**src/rtl/bit_pattern_assembler.sv**
```systemverilog
// Serial-to-parallel pattern assembler: collects WIDTH bits (one per handshake) into
// indexed positions, presents the word with valid/ready, flags EXPECT matches and counts them.
module bit_pattern_assembler #(
    parameter int               WIDTH     = 8,
    parameter bit               MSB_FIRST = 1'b1,
    parameter logic [WIDTH-1:0] EXPECT    = '0,
    parameter int               CNT_W     = 16
) (
    input  logic             clk,
    input  logic             rst_n,
    input  logic             bit_valid,
    input  logic             bit_data,
    output logic             bit_ready,
    input  logic             flush,
    output logic             pat_valid,
    input  logic             pat_ready,
    output logic [WIDTH-1:0] pat_data,
    output logic             pat_match,
    output logic [CNT_W-1:0] match_cnt
);

    localparam int               IDX_W    = $clog2(WIDTH);
    localparam logic [IDX_W-1:0] IDX_LAST = IDX_W'(WIDTH - 1);
    localparam logic [IDX_W-1:0] IDX_ONE  = IDX_W'(1);
    localparam logic [WIDTH-1:0] MASK_TOP = {1'b1, {(WIDTH-1){1'b0}}};
    localparam logic [WIDTH-1:0] MASK_BOT = WIDTH'(1);
    localparam logic [CNT_W-1:0] CNT_MAX  = {CNT_W{1'b1}};

    localparam logic [0:0] ST_FILL = 1'b0;
    localparam logic [0:0] ST_HOLD = 1'b1;

    logic [0:0]       state_q, state_d;
    logic [IDX_W-1:0] idx_q, idx_d;
    logic [WIDTH-1:0] word_q, word_d;
    logic [WIDTH-1:0] pat_data_q, pat_data_d;
    logic             pat_match_q, pat_match_d;
    logic [CNT_W-1:0] cnt_q, cnt_d;
    logic             rdy_en_q;
    logic             take;
    logic [WIDTH-1:0] new_bits;
    logic [WIDTH-1:0] full_word;

    function automatic logic [WIDTH-1:0] pos_mask(input logic [IDX_W-1:0] idx);
        if (MSB_FIRST) return MASK_TOP >> idx;
        else           return MASK_BOT << idx;
    endfunction

    function automatic logic [CNT_W-1:0] sat_inc(input logic [CNT_W-1:0] v);
        return (v == CNT_MAX) ? v : v + 1'b1;
    endfunction

    // rdy_en_q keeps bit_ready low until the first edge after reset release
    assign bit_ready = rdy_en_q && ((state_q == ST_FILL) || pat_ready);
    assign pat_valid = (state_q == ST_HOLD);
    assign pat_data  = pat_data_q;
    assign pat_match = pat_match_q;
    assign match_cnt = cnt_q;

    assign take      = bit_valid && bit_ready;
    // idx_q is always 0 in HOLD, so the same mask serves the no-bubble first bit
    assign new_bits  = bit_data ? pos_mask(idx_q) : '0;
    assign full_word = word_q | new_bits;

    always_comb begin
        state_d     = state_q;
        idx_d       = idx_q;
        word_d      = word_q;
        pat_data_d  = pat_data_q;
        pat_match_d = pat_match_q;
        cnt_d       = cnt_q;
        case (state_q)
            ST_FILL: begin
                if (flush) begin
                    idx_d  = '0;
                    word_d = '0;
                end else if (take) begin
                    if (idx_q == IDX_LAST) begin
                        pat_data_d  = full_word;
                        pat_match_d = (full_word == EXPECT);
                        word_d      = '0;
                        idx_d       = '0;
                        state_d     = ST_HOLD;
                    end else begin
                        word_d = full_word;
                        idx_d  = idx_q + IDX_ONE;
                    end
                end
            end
            ST_HOLD: begin
                if (pat_ready) begin
                    if (pat_match_q) cnt_d = sat_inc(cnt_q);
                    state_d = ST_FILL;
                    if (take) begin
                        word_d = full_word;
                        idx_d  = IDX_ONE;
                    end
                end
            end
            default: state_d = ST_FILL;
        endcase
    end

    always_ff @(posedge clk or negedge rst_n) begin
        if (!rst_n) begin
            state_q     <= ST_FILL;
            idx_q       <= '0;
            word_q      <= '0;
            pat_data_q  <= '0;
            pat_match_q <= 1'b0;
            cnt_q       <= '0;
            rdy_en_q    <= 1'b0;
        end else begin
            state_q     <= state_d;
            idx_q       <= idx_d;
            word_q      <= word_d;
            pat_data_q  <= pat_data_d;
            pat_match_q <= pat_match_d;
            cnt_q       <= cnt_d;
            rdy_en_q    <= 1'b1;
        end
    end

endmodule

```
**config.mk**
```make
export PLATFORM = ihp-sg13g2
export DESIGN_NAME = bit_pattern_assembler
export DESIGN_NICKNAME = d
export VERILOG_FILES = /design/src/rtl/bit_pattern_assembler.sv
export SDC_FILE = /design/constraint.sdc
export NUM_CORES = 1
export LEC_CHECK = 0
export BUFFER_PORTS_ARGS = -buffer_cell sg13g2_buf_2
export CORE_AREA = 24 24 99 102
export CTS_BUF_LIST = sg13g2_buf_8 sg13g2_buf_16
export CTS_CLUSTER_SIZE = 6
export DETAILED_ROUTE_END_ITERATION = 10
export DIE_AREA = 0 0 123 126
export PLACE_DENSITY = 0.94
export SKIP_CTS_REPAIR_TIMING = 1
export SLEW_MARGIN = 20
export SYNTH_ARGS = -nofsm -noshare
export SYNTH_HDL_FRONTEND = slang
export SYNTH_SLANG_ARGS = --single-unit
```
**constraint.sdc**
```tcl
create_clock -name clk -period 2 [get_ports clk]
set_clock_uncertainty 0.2 [all_clocks]
set_input_delay 0.3 -clock clk [delete_from_list [all_inputs] [get_ports clk]]
set_output_delay 0.3 -clock clk [all_outputs]
set_load 0.005 [all_outputs]
```
After elaboration in Yosys (flattened, before gate mapping)
Cells that the tools add are included.
{"block": "word_totals", "regBits": 38, "latch_bits": 0, "ram_bits": 0, "mem_bits_ro": 0, "output_inout_bits": 27, "mem_count": 0}
{"block": "op_classes", "addsub": 2, "n_mul": 0, "n_div": 0, "order_cmp": 0, "n_eq_ne": 5, "shifts": 1, "mux": 18, "bitwise": 4, "n_reduce_logical": 7}
{"cell": "8-bit 2-to-1 mux", "count": 6}
{"cell": "16-bit by 1-bit adder with 16-bit output, second input constant", "count": 1}
{"cell": "16-bit equality test, second input constant", "count": 1}
{"cell": "8-bit case mux with 2 select lines", "count": 1}
{"cell": "3-bit 2-to-1 mux", "count": 5}
{"cell": "8-bit zero test", "count": 1}
{"cell": "8-bit OR", "count": 1}
{"cell": "4-bit AND reduction", "count": 2}
{"cell": "8-bit by 3-bit >> shifter with 8-bit output, first input constant", "count": 1}
{"cell": "3-bit case mux with 2 select lines", "count": 1}
{"cell": "1-bit 2-to-1 mux", "count": 4}
{"cell": "3-bit by 1-bit adder with 3-bit output, second input constant", "count": 1}
{"cell": "3-bit equality test, second input constant", "count": 1}
{"cell": "3-bit inequality test, second input constant", "count": 1}
{"cell": "1-bit NOT", "count": 3}
{"cell": "3-bit AND reduction", "count": 1}
{"cell": "1-bit logical AND", "count": 2}
{"cell": "2-bit by 1-bit inequality test with 1-bit output, second input constant", "count": 1}
{"cell": "2-bit inequality test, second input constant", "count": 1}
{"cell": "1-bit case mux with 2 select lines", "count": 1}
{"cell": "1-bit logical OR", "count": 1}

Depth between registers and ports, before layout
Gate-level depths: netlist of run 1.
{"block": "depth", "ltp_word": 7, "depth_mapped": 5, "ltp_nobuf": 4}

Worst setup path after synthesis of run 1
OpenSTA, ideal clock, no wires.
{"block": "synth_path", "path_kind": "input port to flip-flop", "startpoint": "in pat_ready", "endpoint": "reg cnt_q[13] (netlist: match_cnt[13])", "arrival_time_ns": 1.034, "path_slack_ns": 0.642, "stages": 4, "path_buffers": 0, "cell_sequence": "nand4_1 -> nor4_2 -> and3_1 -> xor2_1"}
{"block": "synth_between", "elab_chain_cells": 1}
{"item": "start: declaration", "line_no": "16", "source": "input logic pat_ready,"}
{"item": "4-bit AND reduction (no line)"}
{"item": "end signal: assignment", "line_no": "118", "source": "cnt_q <= cnt_d;"}
{"item": "end: declaration", "line_no": "37", "source": "logic [CNT_W-1:0] cnt_q, cnt_d;"}
Every way passes these cells.
A chain may end at the register's enable or synchronous reset.

Final worst setup path of run 1
{"block": "layout_path", "startpoint": "reg pat_match_q (netlist: pat_match)", "endpoint": "reg cnt_q[14] (netlist: match_cnt[14])"}
{"block": "layout_between", "elab_chain_cells": 1}
{"item": "start: declaration", "line_no": "36", "source": "logic pat_match_q, pat_match_d;"}
{"item": "start signal: assignment", "line_no": "117", "source": "pat_match_q <= pat_match_d;"}
{"item": "4-bit AND reduction (no line)"}
Every way passes these cells.

==> results of run 1 <==
## layout by cell type, fill, tap and decap left out
master | netlist | final
a21oi_1 | 17 | 17
mux2_1 | 3 | 3
buf_8 | 0 | 9
nand2b_1 | 6 | 6
and2_1 | 7 | 7
inv_1 | 9 | 11
tiehi | 1 | 1
nor2_1 | 11 | 11
buf_1 | 6 | 12
nand3_1 | 11 | 11
nand3b_1 | 4 | 4
nor3_1 | 3 | 3
nor4_2 | 1 | 1
buf_2 | 0 | 32
o21ai_1 | 19 | 19
dfrbpq_1 | 38 | 38
xor2_1 | 3 | 3
xnor2_1 | 4 | 4
or3_1 | 1 | 1
and3_1 | 2 | 2
or2_1 | 3 | 3
nor4_1 | 6 | 6
nand4_1 | 9 | 9
nand2_1 | 20 | 20
nor2b_1 | 3 | 3
and4_1 | 1 | 1
## cell type report
type,count,share of cell area (%)
flip-flops and latches,38,48.8
multi-input cells,134,34.0
clock buffers,9,5.57
clock inverters,2,0.285
inverters,9,1.28
tie cells,1,0.190
repair buffers,44,9.90
## worst min-delay path, cell delays in order, from the launching register on
cell	delay, ns
dfrbpq_1	0.17
nand2_1	0.04
o21ai_1	0.04
## flip-flops by register name, indices dropped and copies added (netlist names)
signal,flops
idx_q,3
match_cnt,16
pat_data,8
pat_valid,1
rdy_en_q,1
pat_match,1
word_q,8
## path summary, 6_finish.rpt
| check | endpoint | depth (start not counted) | slack (ns) | from |
|---|---|---|---|---|
| worst min-delay path | pat_data[7]$_DFFE_PN0P_ | 2 | 0.08 | pat_data[7]$_DFFE_PN0P_ |
| min in group asynchronous | match_cnt[2]$_DFFE_PN0P_ | 1 | 0.15 | rst_n |
| worst max-delay path | match_cnt[14]$_DFFE_PN0P_ | 4 | 0.49 | pat_match$_DFFE_PN0P_ |
| worst min register to register | pat_data[7]$_DFFE_PN0P_ | 2 | 0.08 | pat_data[7]$_DFFE_PN0P_ |
| max in group asynchronous | pat_data[2]$_DFFE_PN0P_ | 3 | 0.96 | rst_n |
| worst max register to register | match_cnt[14]$_DFFE_PN0P_ | 4 | 0.49 | pat_match$_DFFE_PN0P_ |
## cells by family after synthesis
family,Yosys count
simple gates,88
other cells,1
flops,38
mux,3
xor+xnor,7
buf+inv,15
compound gates,36
## report_power, final
part | total [mW] | switching, mW | internal [mW]
registers | 1.03 | 0.00191 | 1.03
logic | 0.0384 | 0.0251 | 0.0134
clock network | 0.524 | 0.192 | 0.333
## layer usage
| metal | part of all wire [%] | up-vias | track usage [%] |
|---|---|---|---|
| Metal1 | - | 790 | - |
| Metal2 | 57 | 635 | 14.4 |
| Metal3 | 41 | 48 | 7.87 |
| Metal4 | 2.4 | 0 | 0 |
| Metal5 | 0 | - | 0 |
==> impl_results.md, run 1 <==
* Status: completed
* Drt pass-1 iters at 4
* Initial Utilization at 60.6%
* XOR/XNOR Fraction of Synth Area at 3.12%
* Power Total at 1.59 mW
* Wire per inst at 24.4 um
* Syn_area_per_cell at 17.3 um2
* Crit path kind: flip-flop to flip-flop
* Fin Hold WS at 0.0781 ns
* Final setup violation count at 0
* Data arrival, critical path at 1.36 ns
* Largest net degree at the start of global routing at 9
* Synth Cell Area at 3260 um2
* Placed Instances at 226
* Clock root buffer: buf_8
* Vias in the first global route at 1445
* WL final at 5.77 mm
* Global-route wire length before repair at 9.21 mm
* H-tree levels at 3
* Worst Slack Setup Final at 0.491 ns
* Yosys top cell area share at 57.2%
* Rows at 19
* Maximum fanout along the worst path at 6
* Final count of hold timing violations at 0
* Vert. Die Dim at 126 um
* Least-Margin Pin Slew at 0.355 ns
* Port Buffers at 32
* CP startpoint kind: flip-flop
* Area of the multi-input gates at 1300 um2
* Max-fanout violation count at 0
* Worst-Skew Late Latency at 0.17 ns
* Mux contribution to synthesized area at 1.67%
* Gr ovfl total at 0
* Ports at 33
* Yosys synthesis warning count at 1
* Post-synthesis cell count at 188
* Top cells by area, synth: dfrbpq_1 (57%), o21ai_1 (5.3%), a21oi_1 (4.7%)
* CTS Sinks at 38
* Kind of end point of the critical path: flip-flop
* Reg area at 1860 um2
* ANT nets after route at 0
* Layout area overhead at 17.1%
* Share of layout cells above drive strength 1 at 17.7%
* Post-route design area at 3810 um2
* Area share of and/or/nand/nor cells after synthesis at 25.0%
* Metal3 Wirelength at 2.36 mm
* Synth Register Bits at 38
* Hold Path Class: flip-flop to flip-flop
* Fin crit period at 1.51 ns
* Slew margin rel. at 85.8%
* Layout net count at 243
* Die Area at 15500 um2
* Initial DRC count at 98
* Core box area at 5380 um2
* Fmax at 0.662 GHz
* Post-route DRC at 0
* CTS clk-pin slew, worst paths at 0.03 ns
* Part of the cycle the worst path needs at 75.5%
* Most numerous cell in the Yosys netlist: dfrbpq_1
* Chip Width at 123 um
* Via density at 6.22
* Final Util at 70.9%
* Well tap count at 0
* Pre-CTS setup slack at 0.369 ns
* Total GRT Usage at 5.35%
* Initial antenna violation count at 0
* CP max stage cell: nand4_1
* Via count at 1473
* Register area share after synthesis at 57.2%
* Max stage delay on crit path at 0.35 ns
* Largest family of logic cells by synthesized area: simple AND/OR/NAND/NOR gates
* Syn_nets at 194
* Setup TNS at 0 ns
* Post-route Metal2 wirelength at 3.28 mm
* TritonCTS Buffers at 9
* Most area-hungry cell type in the Yosys netlist: dfrbpq_1
* Leakage power at 118 nW
* CP cell instances: nand4_1, nor4_2, nand3_1, mux2_1
* Post-DP HPWL at 4.55 mm
* Synth cell types at 24
* Compound-cell area share of the yosys netlist at 10.0%
* Global placer's final weighted congestion at 0.491
* N_diodes at 0
* Bufs and invs on worst path at 0
* Final Slew Violations at 0
* Power per cell area at 417 nW/um2
* Max-cap viol count at 0
* Top_reg_cell synth: dfrbpq_1
* Worst Path Required at 1.85 ns
* Fin cells at 237
* CTS tree: done
* Metal4 routed WL at 137 um
* RSZ-0062 raised after global routing: no
* DP Area at 3590 um2
* Clock Path Buffers at 2
* Delay-heaviest family, CP: simple AND/OR/NAND/NOR gates
* Post-synth top cells: dfrbpq_1 (38), nand2_1 (20), o21ai_1 (19)
* Fill count at 260
* Peak VDD IR at 2.23 mV
Note: power is estimated with default switching activity, not from simulation.
==> run 2, diff against run 1 <==
- CORE_AREA: 24 24 99 102 -> 24 24 106 109
- DIE_AREA: 0 0 123 126 -> 0 0 130 133
- PLACE_DENSITY: 0.94 -> 0.85
- clock period: 2 -> 1.2 ns (I/O delays scaled with it)
==> impl_results.md, run 2 (same netlist as run 1, synthesis figures left out) <==
* Placed Instances at 264 (+17%)
* TritonCTS Buffers at 9 (unchanged)
* Worst-Skew Late Latency at 0.17 ns (about the same)
* Part of the cycle the worst path needs at 107% (+32 points)
* Data arrival, critical path at 1.14 ns (-0.22 ns)
* Power Total at 2.72 mW (+71%)
* Vert. Die Dim at 133 um (+5.6%)
* Least-Margin Pin Slew at 0.229 ns (-0.126 ns)
* Global-route wire length before repair at 10.5 mm (+14%)
* Kind of end point of the critical path: flip-flop
* Peak VDD IR at 3.25 mV (+46%)
* Power per cell area at 631 nW/um2 (+51%)
* Maximum fanout along the worst path at 4 (-2)
* CTS clk-pin slew, worst paths at 0.03 ns (about the same)
* Initial DRC count at 139 (+42%)
* Via density at 5.88 (-5.4%)
* Fmax at 0.776 GHz (+17%)
* Sequential Power Share at 63.1% (-1.5 points)
* Combinational Power Share at 2.7% (+0.3 points)
* N_diodes at 0 (unchanged)
* Core box area at 6480 um2 (+20%)
* Well tap count at 0 (unchanged)
* DP Area at 3970 um2 (+10%)
* Rows at 21 (+2)
* Post-DP HPWL at 5.13 mm (+13%)
* Commonest non-fill, non-tap cells in the layout: buf_1 (43), buf_2 (39), dfrbpq_1 (30), nand2_1 (19), o21ai_1 (19)
* Hold Path Class: flip-flop to flip-flop
* Initial Utilization at 50.3% (-10 points)
* Max-fanout violation count at 0 (unchanged)
* Sw Ratio at 15.1% (+1.3 points)
* Post-route design area at 4310 um2 (+13%)
* Share of layout cells above drive strength 1 at 24.0% (+6.2 points)
* Via count at 1693 (+15%)
* Slew margin rel. at 90.9% (+5.0 points)
* Vias in the first global route at 1648 (+14%)
* CP startpoint kind: flip-flop
* Clock Path Buffers at 2 (unchanged)
* Worst Slack Setup Final at -0.0887 ns (-0.579 ns)
* Switching pwr at 0.410 mW (+88%)
* Post-route DRC at 0 (unchanged)
* Clock power share at 34.2% (+1.3 points)
* Chip Width at 130 um (+5.7%)
* Worst Path Required at 1.05 ns (-0.80 ns)
* Die Area at 17300 um2 (+12%)
* Layout net count at 289 (+19%)
* Largest register FFs at 16 (unchanged)
* Largest net degree at the start of global routing at 9 (unchanged)
* H-tree levels at 3 (unchanged)
* WL final at 6.91 mm (+20%)
* Total GRT Usage at 5.41% (+0.055 points)
* Leakage power at 163 nW (+38%)
* Initial antenna violation count at 0 (unchanged)
* CTS tree: done
* Ports at 33 (unchanged)
* RSZ-0062 raised after global routing: yes
* Layout area overhead at 32.4%
* Final count of hold timing violations at 0 (unchanged)
* Drt pass-1 iters at 4 (unchanged)
* Global placer's final weighted congestion at 0.470 (-4.2%)
* Final setup violation count at 12 (+12)
* Status: complete, but fails checks
* ANT nets after route at 0 (unchanged)
* Fin cells at 288 (+22%)
* Wire per inst at 24.0 um (-1.4%)
* CTS Sinks at 38 (unchanged)
* Port Buffers at 32 (unchanged)
* Violated checks: setup timing
* Final Slew Violations at 0 (unchanged)
* Commonest non-fill, non-tap cell in the layout: buf_1
* Gr ovfl total at 0 (unchanged)
* Clock root buffer: buf_8
* Cell-internal power at 2.31 mW (+68%)
* Fin crit period at 1.29 ns (-0.221 ns)
* Crit path kind: flip-flop to flip-flop
* Max-cap viol count at 0 (unchanged)
-- run 2: cell types whose count changed in the layout (fill, tap and decap cells not counted), sizes merged --
cell         delta
buf            +45
inv             +5
dlygate4sd3     +1
-- run 2: worst paths after layout --
check	startpoint	to	slack, ns	cells past startpoint
worst min-delay path	pat_data[7]$_DFFE_PN0P_	pat_data[7]$_DFFE_PN0P_	0.08	2
max in group asynchronous	rst_n	match_cnt[10]$_DFFE_PN0P_	0.15	3
worst max register to register	match_cnt[3]$_DFFE_PN0P_	match_cnt[14]$_DFFE_PN0P_	-0.09	5
worst min register to register	pat_data[7]$_DFFE_PN0P_	pat_data[7]$_DFFE_PN0P_	0.08	2
worst max-delay path	match_cnt[3]$_DFFE_PN0P_	match_cnt[14]$_DFFE_PN0P_	-0.09	5
min in group asynchronous	rst_n	match_cnt[7]$_DFFE_PN0P_	0.36	2
-- run 2: through the flow --
step	TNS, ns	hold slack [ns]	worst slack (ns)	utilization (%)
after global placement	-0.0688	0.0727	-0.0244	61.2
final	-0.462	0.0849	-0.0887	66.6
after detailed placement	-0.381	0.0794	-0.0802	61.2
after CTS	-0.316	-0.00963	-0.0682	65.1
after global routing	-1.25	0.0996	-0.127	66.6
after floorplan	-0.0318	0.0702	-0.0180	-
-- run 2: layer usage --
layer   track usage, %  vias up  routed length, um
Metal1               -      879                  -
Metal2            15.4      758               3990
Metal3            7.28       54               2700
Metal4               0        2                204
Metal5               0        -                 17
-- run 2: final cells by class --
| type | instances | area [um2] |
|---|---|---|
| fillers | 315 | 2170 |
| flip-flops and latches | 38 | 1880 |
| multi-input cells | 134 | 1330 |
| repair buffers | 90 | 802 |
| clock buffers | 9 | 212 |
| inverters | 9 | 49.0 |
| clock inverters | 7 | 38.1 |
| tie cells | 1 | 7.26 |
-- run 2: critical path, stage by stage, from the launching register on --
cell and delay (ns):
dfrbpq_2 0.18, nand4_1 0.15, buf_4 0.12, nor4_2 0.21, nand3_1 0.13, mux2_1 0.17
-- run 2: power by group through the flow --
| stage | registers [mW] | logic [mW] | clock network [mW] |
|---|---|---|---|
| 2_1_floorplan | 1.73 | 0.0280 | 0 |
| 3_3_place_gp | 1.73 | 0.0692 | 0 |
| 3_5_place_dp | 1.73 | 0.0701 | 0 |
| 4_1_cts | 1.72 | 0.0706 | 0.934 |
| 5_1_grt | 1.72 | 0.0822 | 0.999 |
| 6_report | 1.72 | 0.0745 | 0.930 |
==> run 3, diff against run 2 <==
- CELL_PAD_IN_SITES_DETAIL_PLACEMENT: not set -> 1
- CELL_PAD_IN_SITES_GLOBAL_PLACEMENT: not set -> 1
- CORE_AREA: 24 24 106 109 -> 24 24 116 119
- CTS_CLUSTER_SIZE: 6 -> 7
- DIE_AREA: 0 0 130 133 -> 0 0 140 143
- PLACE_DENSITY: 0.85 -> 0.84
==> impl_results.md, run 3 (same netlist as run 1, synthesis figures left out) <==
* Fin Hold WS at 0.0484 ns (-0.0365 ns)
* Peak VDD IR at 3.78 mV (+16%)
* Clock Path Buffers at 2 (unchanged)
* Delay-heaviest family, CP: simple AND/OR/NAND/NOR gates
* Worst Path Required at 1.03 ns (-0.02 ns)
* DP Area at 3950 um2 (-0.46%)
* Core box area at 8320 um2 (+28%)
* CTS Sinks at 38 (unchanged)
* WL final at 9.67 mm (+40%)
* Largest net degree at the start of global routing at 9 (unchanged)
* Post-route DRC at 0 (unchanged)
* Vias in the first global route at 1795 (+8.9%)
* Post-DP HPWL at 5.96 mm (+16%)
* Final count of hold timing violations at 0 (unchanged)
* Fin crit period at 1.37 ns (+0.0799 ns)
* Die Area at 20000 um2 (+16%)
* Total GRT Usage at 5.46% (+0.058 points)
* Maximum fanout along the worst path at 5 (+1)
* Largest register FFs at 16 (unchanged)
* Commonest non-fill, non-tap cells in the layout: buf_1 (55), buf_2 (40), dfrbpq_1 (25), o21ai_1 (19), nand2_1 (17)
* Commonest non-fill, non-tap cell in the layout: buf_1
* Max stage delay on crit path at 0.20 ns (about the same)
* CP cell instances: nand4_1, buf_4, buf_4, nor4_2, buf_1, nor2_1, nor2b_1
* CP max stage cell: dfrbpq_2
* Via count at 1966 (+16%)
* Via density at 6.53 (+11%)
* Crit path kind: flip-flop to flip-flop
* CTS tree: done
* Clock root buffer: buf_8
* N_diodes at 0 (unchanged)
* Well tap count at 0 (unchanged)
* Global placer's final weighted congestion at 0.475 (+0.98%)
* Layout net count at 302 (+4.5%)
* Ports at 33 (unchanged)
* H-tree levels at 3 (unchanged)
* Port Buffers at 32 (unchanged)
* Global-route wire length before repair at 11.9 mm (+14%)
* Initial antenna violation count at 0 (unchanged)
* CTS clk-pin slew, worst paths at 0.03 ns (about the same)
* Kind of end point of the critical path: flip-flop
* Rows at 24 (+14%)
* Fmax at 0.731 GHz (-5.8%)
* Most used cell along the critical path: buf_4
* Worst Slack Setup Final at -0.169 ns (-0.0799 ns)
* Gr ovfl total at 0 (unchanged)
* Data arrival, critical path at 1.20 ns (+0.06 ns)
* Vert. Die Dim at 143 um (+7.5%)
* Final setup violation count at 12 (unchanged)
* Power per cell area at 610 nW/um2 (-3.3%)
* Initial DRC count at 199 (+43%)
* Leakage power at 233 nW (+43%)
* TritonCTS Buffers at 9 (unchanged)
* CP startpoint kind: flip-flop
* Worst-Skew Late Latency at 0.17 ns (about the same)
* Drt pass-1 iters at 4 (unchanged)
* Part of the cycle the worst path needs at 114% (+6.7 points)
* Status: complete, but fails checks
* Wire per inst at 32.1 um (+34%)
* RSZ-0062 raised after global routing: yes
* Final Slew Violations at 0 (unchanged)
* Bufs and invs on worst path at 3 (+2)
* Fill count at 565 (+79%)
* Least-Margin Pin Slew at 0.235 ns (+0.00623 ns)
* Violated checks: setup timing
* Pre-CTS setup slack at -0.0806 ns (-0.000388 ns)
* Max-cap viol count at 0 (unchanged)
* Post-route design area at 4490 um2 (+4.2%)
* Initial Utilization at 39.2% (-11 points)
* Chip Width at 140 um (+7.7%)
* Slew margin rel. at 90.6% (-0.25 points)
* Hold Path Class: input pin to asynchronous set/reset pin
* Share of layout cells above drive strength 1 at 29.6% (+5.6 points)
* Max-fanout violation count at 0 (unchanged)
* Layout area overhead at 37.9%
* Power Total at 2.74 mW (+0.76%)
* ANT nets after route at 0 (unchanged)
run 3: power by group:
part           switching (mW)  internal [mW]
Combinational          0.0526         0.0253
Clock                   0.379          0.568
Sequential            0.00341           1.71
run 3: metal layers:
layer / routed length [um] / part of all wire, % / global-route usage (%)
Metal4: 699 / 7.2 / 0.190
Metal5: 0 / 0 / 0
Metal2: 5330 / 55 / 14.7
Metal3: 3630 / 38 / 7.90
run 3: area by class of cell:
| class | instances | area [um2] | area share (%) |
|---|---|---|---|
| Sequential cell | 38 | 1890 | 42.0 |
| Tie cell | 1 | 7.26 | 0.162 |
| Clock inverter | 7 | 38.1 | 0.848 |
| Clock buffer | 9 | 212 | 4.73 |
| Inverter | 9 | 49.0 | 1.09 |
| Multi-Input combinational cell | 134 | 1400 | 31.1 |
| Timing Repair Buffer | 103 | 905 | 20.2 |
run 3: path summary, 6_finish.rpt:
path,from,to,slack [ns],cells after the start
worst max register to register,pat_match$_DFFE_PN0P_,match_cnt[10]$_DFFE_PN0P_,-0.17,7
max in group asynchronous,rst_n,match_cnt[1]$_DFFE_PN0P_,0.45,2
worst min-delay path,rst_n,word_q[7]$_DFFE_PN0P_,0.05,1
min in group clk,pat_data[4]$_DFFE_PN0P_,pat_data[4]$_DFFE_PN0P_,0.08,2
worst min register to register,pat_data[4]$_DFFE_PN0P_,pat_data[4]$_DFFE_PN0P_,0.08,2
worst max-delay path,pat_match$_DFFE_PN0P_,match_cnt[10]$_DFFE_PN0P_,-0.17,7
run 3: through the flow:
step / std cells / util, % / TNS, ns
finish: 301 / 54.0 / -0.728
global route: 301 / 54.0 / -1.55
CTS: 284 / 50.5 / -0.678
detailed placement: 268 / 47.5 / -0.578
global placement: 268 / 47.5 / -0.0108
floorplan: 188 / - / -0.0318
